<file path="config.mk">
export PLATFORM = asap7
export DESIGN_NAME = half_adder
export DESIGN_NICKNAME = d
export VERILOG_FILES = /design/src/rtl/half_adder.sv
export SDC_FILE = /design/constraint.sdc
export NUM_CORES = 1
export LEC_CHECK = 0
export ABC_CLOCK_PERIOD_IN_PS = 220
export BUFFER_PORTS_ARGS = -buffer_cell BUFx4_ASAP7_75t_R
export CORE_AREA = 0.8 0.8 4.9 5.1
export CORNER = BC
export CTS_BUF_LIST = BUFx2_ASAP7_75t_R
export DETAILED_ROUTE_END_ITERATION = 6
export DIE_AREA = 0 0 5.7 5.9
export MAX_ROUTING_LAYER = M5
export SETUP_SLACK_MARGIN = 15.0
export SYNTH_ARGS = -nofsm -noshare
export SYNTH_HDL_FRONTEND = slang
export SYNTH_SLANG_ARGS = --single-unit
export TNS_END_PERCENT = 20
</file>
<file path="constraint.sdc">
# times in ps, capacitances in fF
create_clock -name clk -period 220 [get_ports clk]
set_clock_uncertainty 10 [all_clocks]
set_input_delay 0 -clock clk [delete_from_list [all_inputs] [get_ports clk]]
set_output_delay 0 -clock clk [all_outputs]
set_load 0.5 [all_outputs]
</file>
<file path="src/rtl/half_adder.sv">
// Bank of WIDTH independent half adders with a combinational result and an
// optional one-cycle registered copy qualified by a valid flag.
module half_adder #(
  parameter int unsigned WIDTH   = 1,
  parameter bit          REG_OUT = 1'b1
) (
  input  logic             clk,
  input  logic             rst,
  input  logic [WIDTH-1:0] a,
  input  logic [WIDTH-1:0] b,
  output logic [WIDTH-1:0] carry,
  output logic [WIDTH-1:0] sum,
  input  logic             in_valid,
  output logic [WIDTH-1:0] sum_q,
  output logic [WIDTH-1:0] carry_q,
  output logic             out_valid
);

  logic [WIDTH-1:0] w_sum;
  logic [WIDTH-1:0] w_carry;

  // Lanes are independent; no carry ever crosses a lane boundary.
  assign w_sum   = a ^ b;
  assign w_carry = a & b;
  assign sum     = w_sum;
  assign carry   = w_carry;

  generate
    if (REG_OUT) begin : g_reg
      logic [WIDTH-1:0] r_sum;
      logic [WIDTH-1:0] r_carry;
      logic             r_valid;

      always_ff @(posedge clk or posedge rst) begin
        if (rst) begin
          r_sum   <= '0;
          r_carry <= '0;
          r_valid <= 1'b0;
        end else begin
          r_valid <= in_valid;
          if (in_valid) begin
            r_sum   <= w_sum;
            r_carry <= w_carry;
          end
        end
      end

      assign sum_q     = r_sum;
      assign carry_q   = r_carry;
      assign out_valid = r_valid;
    end else begin : g_noreg
      logic w_unused;
      assign w_unused  = ^{clk, rst, in_valid};
      assign sum_q     = '0;
      assign carry_q   = '0;
      assign out_valid = 1'b0;
    end
  endgenerate

endmodule

</file>
Yosys cells after proc, flatten, opt, wreduce, memory -nomap -nowiden:

Cells that the tools add are included.

* output and inout bits: 5
* register bits after elaboration: 3

* bitwise logic cells: 2

Operators by type and width (count)
* AND 1 bit: 1
* XOR 1 bit: 1

Logic depth before layout (Yosys ltp):

Gate-level depths: netlist (run 1).

* word-level depth: 1
* mapped depth: 3

Worst setup path before layout (run 1):

No wires, ideal clock.

* path type: flip-flop to flip-flop
* start: register sum_q (netlist name)
* end: register g_reg.r_sum (netlist: sum_q)
* arrival time: 66.0 ps
* required time: 195.4 ps
* setup time: 14.6 ps
* buffers on the path: 0
* cell stages (with the launch flop): 3
* clock period less this slack: 90.7 ps
* path slack: 129.3 ps
* cell sequence: DFFASRHQNx1 -> NAND2x1 -> OA21x2

RTL lines
* to (signal assigned): line 42 `r_sum <= w_sum;`
* to (decl): line 30 `logic [WIDTH-1:0] r_sum;`

Final worst setup path (run 1):

* start: register g_reg.r_sum (netlist: sum_q)
* end: output port sum_q

RTL lines
* to (decl): line 14 `output logic [WIDTH-1:0] sum_q,`

No word-level cell between the ends.

==> results of run 1 <==
==> final timing paths <==
kind	startpoint	to	slack (ps)	depth (start not counted)
min in group clk	b	sum_q$_DFFE_PP0P_	4	3
max reg2reg	sum_q$_DFFE_PP0P_	sum_q$_DFFE_PP0P_	127	2
max in group asynchronous	rst	out_valid$_DFF_PP0_	184	5
max	sum_q$_DFFE_PP0P_	sum_q	116	2
min	rst	sum_q$_DFFE_PP0P_	4	5
min reg2reg	sum_q$_DFFE_PP0P_	sum_q$_DFFE_PP0P_	37	2
==> cells in the mapped netlist <==
| library cell | instances |
|---|---|
| XOR2x2 | 1 |
| OA21x2 | 1 |
| DFFASRHQNx1 | 3 |
| NAND2x1 | 1 |
| AO21x1 | 1 |
| AND3x1 | 1 |
| AND2x2 | 1 |
| INVx1 | 5 |
| TIEHIx1 | 1 |
==> routing by layer <==
layer  up-vias  global-route usage (%)  share of wire (%)
M1          84                       -                  -
M4           5                    1.23                7.5
M2          93                    3.46                 38
M5           0                    3.81                 13
M7           -                       -                  0
M3          14                    2.86                 38
M6           0                       -                  0
==> flip-flops by register name (all words and copies together), names as in the netlist <==
name,count
carry_q,1
out_valid,1
sum_q,1
==> area by class of cell <==
type	instances	area [um^2]	share of cell area [%]
multi-input cells	6	0.612	12.8
clock buffers	4	0.292	6.12
inverters	5	0.219	4.59
well taps	30	0.875	18.3
repair buffers	17	1.50	31.5
tie cells	3	0.131	2.75
flip-flops and latches	3	1.14	23.9
==> layout by cell type (no fill, tap or decap), drive strengths merged <==
| cell | n |
|---|---|
| AO21 | 1 |
| INV | 5 |
| AND3 | 1 |
| XOR2 | 1 |
| TIEHI | 3 |
| AND2 | 1 |
| DFFASRHQN | 3 |
| OA21 | 1 |
| BUF | 21 |
| NAND2 | 1 |
==> worst max-delay path: stages, from the launching register on <==
cell	delay [ps]
DFFASRHQNx1	43
INVx1	9
BUFx4	17
==> power breakdown <==
part	internal, uW	leakage [uW]	switching, uW
registers	18.3	0.000350	0.846
logic	11.8	0.00166	5.24
clock network	23.7	0.000174	10.6
==> metrics by stage <==
step                      hold WS, ps  total power [uW]
final                            3.52              70.5
after global routing             3.37              74.0
after CTS                        3.48              71.0
after detailed placement        -2.52              33.6
after global placement          -2.61              33.6
after floorplan                 -20.0              25.0
==> cell families (layout without fill, tap and decap cells) <==
group / count (synthesis) / count (layout) / synth area share (%)
buffers and inverters: 5 / 26 / 10.9
flip-flops: 3 / 3 / 56.5
AND/OR/NAND/NOR: 3 / 3 / 13.0
AO/OA/AOI/OAI: 2 / 2 / 9.42
other: 1 / 3 / 2.17
XOR/XNOR: 1 / 1 / 7.97
==> what timing repair did <==
action	4_1_cts	5_1_grt
setup endpoints to repair	0	0
endpoints found under the hold margin	6	0
hold buffers	8	0
==> run_results.csv, run 1 <==
group,metric,value,unit
status,status,"complete, no violations",
yosys,syn-instance-count,15,
clocking,cts_tree,"built",
yosys,ys_ff_latch,3,
floorplanning,pin_count,10,
placement,dp_slack,128,ps
timing,setup_slack,116,ps
detailed_routing,firstDrtPassIters,1,
floorplanning,dieHeight,5.90,um
clocking,post_cts_resize_count,0,
grt,grt_pass1_vias,204,
timing,min_period_over_period,47.3,%
floorplanning,die_area,33.6,um^2
placement,place_hpwl,30.5,um
yosys,syn_avg_cell_area,0.134,um^2
detailed_routing,ant_nets,0,
finish,fin_cells,68,
finish,n_antenna_cell,0,
yosys,synth.distinct_cells,9,
timing,worst_slew_pin_slew,22.0,ps
yosys,synth_area_leaders,"DFFASRHQNx1 57%, INVx1 11%, XOR2x2 8.0%",
finish,design_area,4.77,um^2
detailed_routing,vias,196,
worst_setup_path,worstPathArrival,94,ps
placement,gp_congestion,0.492,
hold_path,holdCritPathClass,"in2async",
grt,grt_max_degree,4,
clocking,path_clk_slew,7,ps
yosys,yosys.area.top_type_share,56.5,%
yosys,seq_area_frac_synth,56.5,%
timing,period_needed,104,ps
detailed_routing,m4_length,3,um
finish,fin_util,29.1,%
floorplanning,row_count,15,
placement,dp_cells,56,
placement,port-buffer-count,9,
yosys,netlist_area,2.01,um^2
worst_setup_path,crit_fanout,2,
clocking,clockBufferDepth,2,
pwr,leakage,0.00218,uW
floorplanning,die-width,5.70,um
finish,fillCellCount,88,
clocking,h-tree-depth,1,
grt,grt_use_total,2.85,%
detailed_routing,viasPerCell,2.88,
clocking,postCtsSetupBuffers,0,
clocking,cts_sinks,3,
placement,dpl_cell_area,3.89,um^2
detailed_routing,wl_m3,15,um
run,maxCapViolations,0,
grt,gr-total-overflow,0,
detailed_routing,drt-total-wl,40,um
yosys,yosys_warnings,1,
clocking,clkLatencyLatePin,25,ps
worst_setup_path,critPathRequiredTime,210,ps
worst_setup_path,path_class,"reg2out",
timing,rsz0062_at_grt,"false",
clocking,clockRootBuffer,"BUFx2",
pwr,power_density,14800,nW/um^2
detailed_routing,drt-initial-drc-count,0,
floorplanning,start_util,12.3,%
floorplanning,fp.coreArea,16.4,um^2
timing,drv_slew,0,
finish,area_delta_synth_final,137,%
detailed_routing,wl_m2,15,um
timing,finalSetupViolCount,0,
worst_setup_path,start_kind,"register",
worst_setup_path,critPathCaptureType,"output pin",
clocking,numCtsBuffers,3,
finish,nets,44,
finish,drive_above_1_share,63.2,%
timing,fmax,9610,MHz
detailed_routing,avgRoutedWirePerCell,0.588,um
detailed_routing,drc,0,
timing,fin_tns_setup,0,ps
timing,hold_violations,0,
timing,max_slew_margin,93.1,%
yosys,synth.largest_area_cell,"DFFASRHQNx1",
grt,grt_pass1_wl,80,um
pwr,vdd_drop_max,0.00152,V
No activity file was read; power rests on OpenSTA's default activity.
==> run 2, diff against run 1 <==
ABC_CLOCK_PERIOD_IN_PS = 90   (was 220)
clock period = 90 ps   (was 220 ps; I/O delays follow)
==> run 2 against run 1 <==
Compared with the run above:
- the run now ends with setup timing unresolved
- combinational power up 150%
- non-clock buffer count unchanged
- first-iteration DRC count unchanged
- count of clock-buffer cells in the layout unchanged
- critical path depth unchanged
- critical path type unchanged
==> run_results.csv, run 2 (synthesis gave the netlist of run 1 again) <==
group,metric,value,unit
floorplanning,die_area,33.6,um^2
placement,gp_congestion,0.498,
finish,fin_util,29.3,%
timing,min_period_over_period,114,%
floorplanning,die-width,5.70,um
grt,gr-usage-m3,2.47,%
timing,fmax,9790,MHz
floorplanning,row_count,15,
pwr,leakage,0.00222,uW
grt,grt_pass1_vias,225,
clocking,h-tree-depth,1,
worst_setup_path,start_kind,"register",
grt,gr-total-overflow,0,
finish,mostFrequentLayoutCells,"12 x BUFx2, 6 x BUFx4, 5 x INVx1",
grt,grt-busiest-layer,"M5",
finish,multi_input_comb_area,0.612,um^2
placement,dp_cells,56,
hold_path,holdCritPathClass,"in2async",
detailed_routing,ant_nets,0,
worst_setup_path,slowest_delay,44,ps
pwr,power_density,36000,nW/um^2
worst_setup_path,crit_fanout,2,
worst_setup_path,worstPathArrival,92,ps
timing,drv_slew,0,
clocking,numCtsBuffers,3,
floorplanning,fp.coreArea,16.4,um^2
timing,hold_violations,0,
clocking,clockRootBuffer,"BUFx2",
grt,grt_max_degree,4,
detailed_routing,drc,0,
status,status,"finished, violations left",
status,failed_checks,"setup timing",
pwr,p_clk_share,48.4,%
worst_setup_path,path_buf_inv,2,
detailed_routing,drt-initial-drc-count,0,
floorplanning,start_util,12.3,%
floorplanning,pin_count,10,
pwr,vdd_drop_max,0.00489,V
timing,period_needed,102,ps
timing,rsz0062_at_grt,"true",
pwr,swShare,24.0,%
pwr,p_sw,41.6,uW
detailed_routing,drt-total-wl,40,um
timing,worst_slew_pin_slew,23.0,ps
grt,grt_pass1_wl,74,um
timing,hold_slack,3.48,ps
timing,max_slew_margin,92.8,%
finish,final_common_cell,"BUFx2",
worst_setup_path,critPathRequiredTime,80,ps
worst_setup_path,critPathCaptureType,"output pin",
clocking,cts_tree,"built",
run,maxCapViolations,0,
timing,setup_slack,-12.2,ps
clocking,clkLatencyLatePin,25,ps
pwr,comb_power_share,24.5,%
worst_setup_path,crit_slowest_cell,"DFFASRHQNx1",
clocking,postCtsSetupBuffers,0,
clocking,clockBufferDepth,2,
grt,m4_usage,0.493,%
placement,place_hpwl,31.5,um
finish,drive_above_1_share,63.2,%
detailed_routing,viasPerCell,2.79,
finish,nets,44,
placement,port-buffer-count,9,
finish,n_antenna_cell,0,
detailed_routing,avgRoutedWirePerCell,0.588,um
worst_setup_path,critPathTopFamily,"flip-flops",
finish,fin_cells,68,
timing,finalSetupViolCount,4,
worst_setup_path,crit_chain,"INVx1 > BUFx4f",
worst_setup_path,path_class,"reg2out",
pwr,seqPwrFrac,27.1,%
finish,fillCellCount,84,
detailed_routing,vias,190,
clocking,cts_sinks,3,
grt,m2_usage,3.46,%
grt,grt_use_total,2.65,%
floorplanning,dieHeight,5.90,um
clocking,path_clk_slew,7,ps
pwr,internal-power,132,uW
detailed_routing,firstDrtPassIters,1,
finish,area_delta_synth_final,139,%
finish,seq_area,1.14,um^2
[run 2: cell count changes in the layout (fill, tap and decap cells not counted)]
cell    before  now
BUFx4        9    6
BUFx4f       0    3
[run 2: area by class of cell]
class	count	share of cell area (%)
clock buffer	4	6.06
tie	3	2.73
tap	30	18.2
inverter	5	4.55
multi-input combinational	6	12.7
timing repair buffer	17	32.1
sequential	3	23.6
[run 2: path summary, 6_finish.rpt]
path | from | end | slack [ps] | cells after the start
setup / recovery | sum_q$_DFFE_PP0P_ | sum_q | -12 | 2
hold / removal | rst | out_valid$_DFF_PP0_ | 3 | 5
setup reg to reg | sum_q$_DFFE_PP0P_ | sum_q$_DFFE_PP0P_ | -3 | 2
hold reg to reg | sum_q$_DFFE_PP0P_ | sum_q$_DFFE_PP0P_ | 37 | 2
max in group asynchronous | rst | carry_q$_DFFE_PP0P_ | 54 | 5
min in group clk | b | sum_q$_DFFE_PP0P_ | 4 | 3
[run 2: what timing repair did]
| item | CTS | global route |
|---|---|---|
| hold endpoints to repair | 6 | 0 |
| setup endpoints to repair | 5 | 5 |
| hold buffers | 8 | 0 |
| pin swaps | 1 | 0 |
| gates resized for setup | 3 | 0 |
[run 2: stage by stage]
| stage | setup slack, ps | power [uW] | TNS (ps) | instance area, um^2 |
|---|---|---|---|---|
| after floorplan | -0.662 | 61.0 | -0.662 | 2.10 |
| after global placement | -2.48 | 82.1 | -2.48 | 3.89 |
| after detailed placement | -2.99 | 82.2 | -2.99 | 3.89 |
| after CTS | -12.9 | 175 | -28.5 | 4.81 |
| after global routing | -16.1 | 181 | -40.8 | 4.81 |
| final | -12.2 | 173 | -26.3 | 4.81 |
[run 2: worst register-to-register path, delay by kind of cell (launching register included)]
| family | cells | stage delay (ps) |
|---|---|---|
| flops | 1 | 44 |
| simple gates | 1 | 11 |
| compound gates | 1 | 16 |
[run 2: metal layers]
metal / routed length (um) / up-vias
M5: 6 / 0
M2: 16 / 85
M6: 0 / 0
M3: 13 / 14
M1: - / 84
M7: 0 / -
M4: 3 / 7
[run 2: power groups by stage]
stage | sequential [uW] | combinational (uW) | clock (uW)
2_1_floorplan | 47.2 | 13.7 | 0
3_3_place_gp | 47.5 | 34.6 | 0
3_5_place_dp | 47.5 | 34.6 | 0
4_1_cts | 47.0 | 42.9 | 85.4
5_1_grt | 47.3 | 45.1 | 88.3
6_report | 47.0 | 42.4 | 83.7
==> run 3, diff against run 2 <==
ABC_CLOCK_PERIOD_IN_PS = 120   (was 90)
SLEW_MARGIN = 40   (was default)
clock period = 120 ps   (was 90 ps; I/O delays follow)
==> run 3 against run 2 <==
Compared with the run above:
- the run now ends clean
- design area grew 0.91%
- total power decreased by 24%
- via count up 6.3%
- sequential share of layout area is 0.21 points lower
- sequential power down 26%
- critical path type is now reg2reg
- critical endpoint is now sum_q$_DFFE_PP0P_
- largest cell class unchanged
==> run_results.csv, run 3 (synthesis gave the netlist of run 1 again) <==
group,metric,value,unit
floorplanning,die_area,33.6,um^2
pwr,vdd_drop_max,0.00279,V
detailed_routing,wl_m3,21,um
clocking,clockBufferDepth,2,
finish,final_common_cell,"BUFx2",
status,status,"complete, no violations",
timing,fin_tns_setup,0,ps
clocking,clockRootBuffer,"BUFx2",
clocking,path_clk_slew,7,ps
worst_setup_path,start_kind,"register",
finish,mostFrequentLayoutCells,"12 x BUFx2, 9 x BUFx4, 5 x INVx1, 3 x DFFASRHQNx1, 3 x TIEHIx1",
detailed_routing,avgRoutedWirePerCell,0.681,um
detailed_routing,viasPerCell,2.93,
floorplanning,start_util,12.3,%
finish,area_delta_synth_final,141,%
worst_setup_path,regToRegSetupSlack,17,ps
timing,setup_slack,16.9,ps
grt,grt_pass1_wl,82,um
placement,port-buffer-count,9,
worst_setup_path,slowest_delay,41,ps
timing,rsz0062_at_grt,"false",
worst_setup_path,critPathRequiredTime,122,ps
worst_setup_path,crit_start,"sum_q$_DFFE_PP0P_",
worst_setup_path,critPathCaptureType,"register",
floorplanning,pin_count,10,
worst_setup_path,critPathTopFamily,"flip-flops",
clocking,numCtsBuffers,3,
detailed_routing,ant_nets,0,
timing,hold_violations,0,
detailed_routing,drc,0,
worst_setup_path,r2r_cells,3,
detailed_routing,drt-total-wl,47,um
floorplanning,die-width,5.70,um
finish,drive_above_1_share,64.1,%
pwr,power_density,27200,nW/um^2
clocking,cts_sinks,3,
placement,gp_congestion,0.492,
worst_setup_path,crit_end,"sum_q$_DFFE_PP0P_",
grt,gr-total-overflow,0,
clocking,cts_tree,"built",
worst_setup_path,crit_fanout,2,
timing,finalSetupViolCount,0,
timing,max_slew_margin,94.1,%
finish,seq_area,1.14,um^2
detailed_routing,m4_length,5,um
floorplanning,dieHeight,5.90,um
timing,fmax,9700,MHz
detailed_routing,firstDrtPassIters,2,
placement,place_hpwl,32,um
timing,period_needed,103,ps
detailed_routing,drt-initial-drc-count,1,
worst_setup_path,crit_chain,"BUFx3 > NAND2x1 > OA21x2",
finish,fin_util,29.6,%
worst_setup_path,crit_slowest_cell,"DFFASRHQNx1",
grt,grt_max_degree,4,
worst_setup_path,worstPathArrival,105,ps
timing,min_period_over_period,85.9,%
finish,nets,45,
finish,fillCellCount,89,
timing,worst_slew_pin_slew,19.0,ps
placement,dp_slack,27.8,ps
timing,hold_slack,3.81,ps
pwr,leakage,0.00225,uW
worst_setup_path,cp.depth,3,
floorplanning,row_count,15,
clocking,clkLatencyLatePin,25,ps
detailed_routing,wl_m2,15,um
worst_setup_path,rr_startpoint,"sum_q$_DFFE_PP0P_",
finish,multi_input_comb_area,0.612,um^2
detailed_routing,vias,202,
floorplanning,fp.coreArea,16.4,um^2
worst_setup_path,path_buf_inv,1,
run,maxCapViolations,0,
hold_path,hp-start,"b",
grt,grt_use_total,2.99,%
finish,n_antenna_cell,0,
clocking,h-tree-depth,1,
worst_setup_path,reg2reg_to,"sum_q$_DFFE_PP0P_",
timing,drv_slew,0,
worst_setup_path,path_class,"reg2reg",
hold_path,holdCritPathClass,"in2reg",
grt,grt_pass1_vias,216,
run 3: stage by stage:
stage / total power (uW) / cell area, um^2 / cells
2_1_floorplan: 45.7 / 2.10 / 17
3_3_place_gp: 61.5 / 3.89 / 56
3_5_place_dp: 61.7 / 3.89 / 56
4_1_cts: 131 / 4.77 / 68
5_1_grt: 138 / 4.86 / 69
6_report: 132 / 4.86 / 69
run 3: metal layers:
metal  GRT usage [%]  part of all wire, %  vias up
M5              3.81                   11        0
M1                 -                    -       86
M4              1.35                   11        6
M7                 -                    0        -
M6                 -                    0        0
M3              3.65                   45       15
M2              3.02                   32       95
run 3: final cells by class:
class                           instances  area share (%)
Timing Repair Buffer                   18            32.7
Sequential cell                         3            23.4
Tap cell                               30            18.0
Multi-Input combinational cell          6            12.6
Clock buffer                            4            6.01
Inverter                                5            4.50
Tie cell                                3            2.70
run 3: worst min path at each step:
stage | to | cells after the start
3_3_place_gp | out_valid$_DFF_PP0_ | 1
5_1_grt | sum_q$_DFFE_PP0P_ | 3
4_1_cts | carry_q$_DFFE_PP0P_ | 5
3_5_place_dp | out_valid$_DFF_PP0_ | 1
2_1_floorplan | out_valid$_DFF_PP0_ | 0
6_report | sum_q$_DFFE_PP0P_ | 3
run 3: timing repair:
action / in CTS / in global routing
endpoints found under the hold margin: 6 / 0
gates resized for setup: 0 / 0
setup buffers: 0 / 1
hold buffers: 8 / 0
endpoints found under the setup margin: 0 / 1
run 3: tightest hold or removal path, stage by stage:
cell and delay, ps:
BUFx4 16, XOR2x2 19, OA21x2 16
run 3: power breakdown:
group / total (uW) / internal [uW] / switching [uW]
sequential: 34.9 / 33.6 / 1.29
combinational: 34.0 / 23.5 / 10.5
clock: 63.1 / 43.4 / 19.7
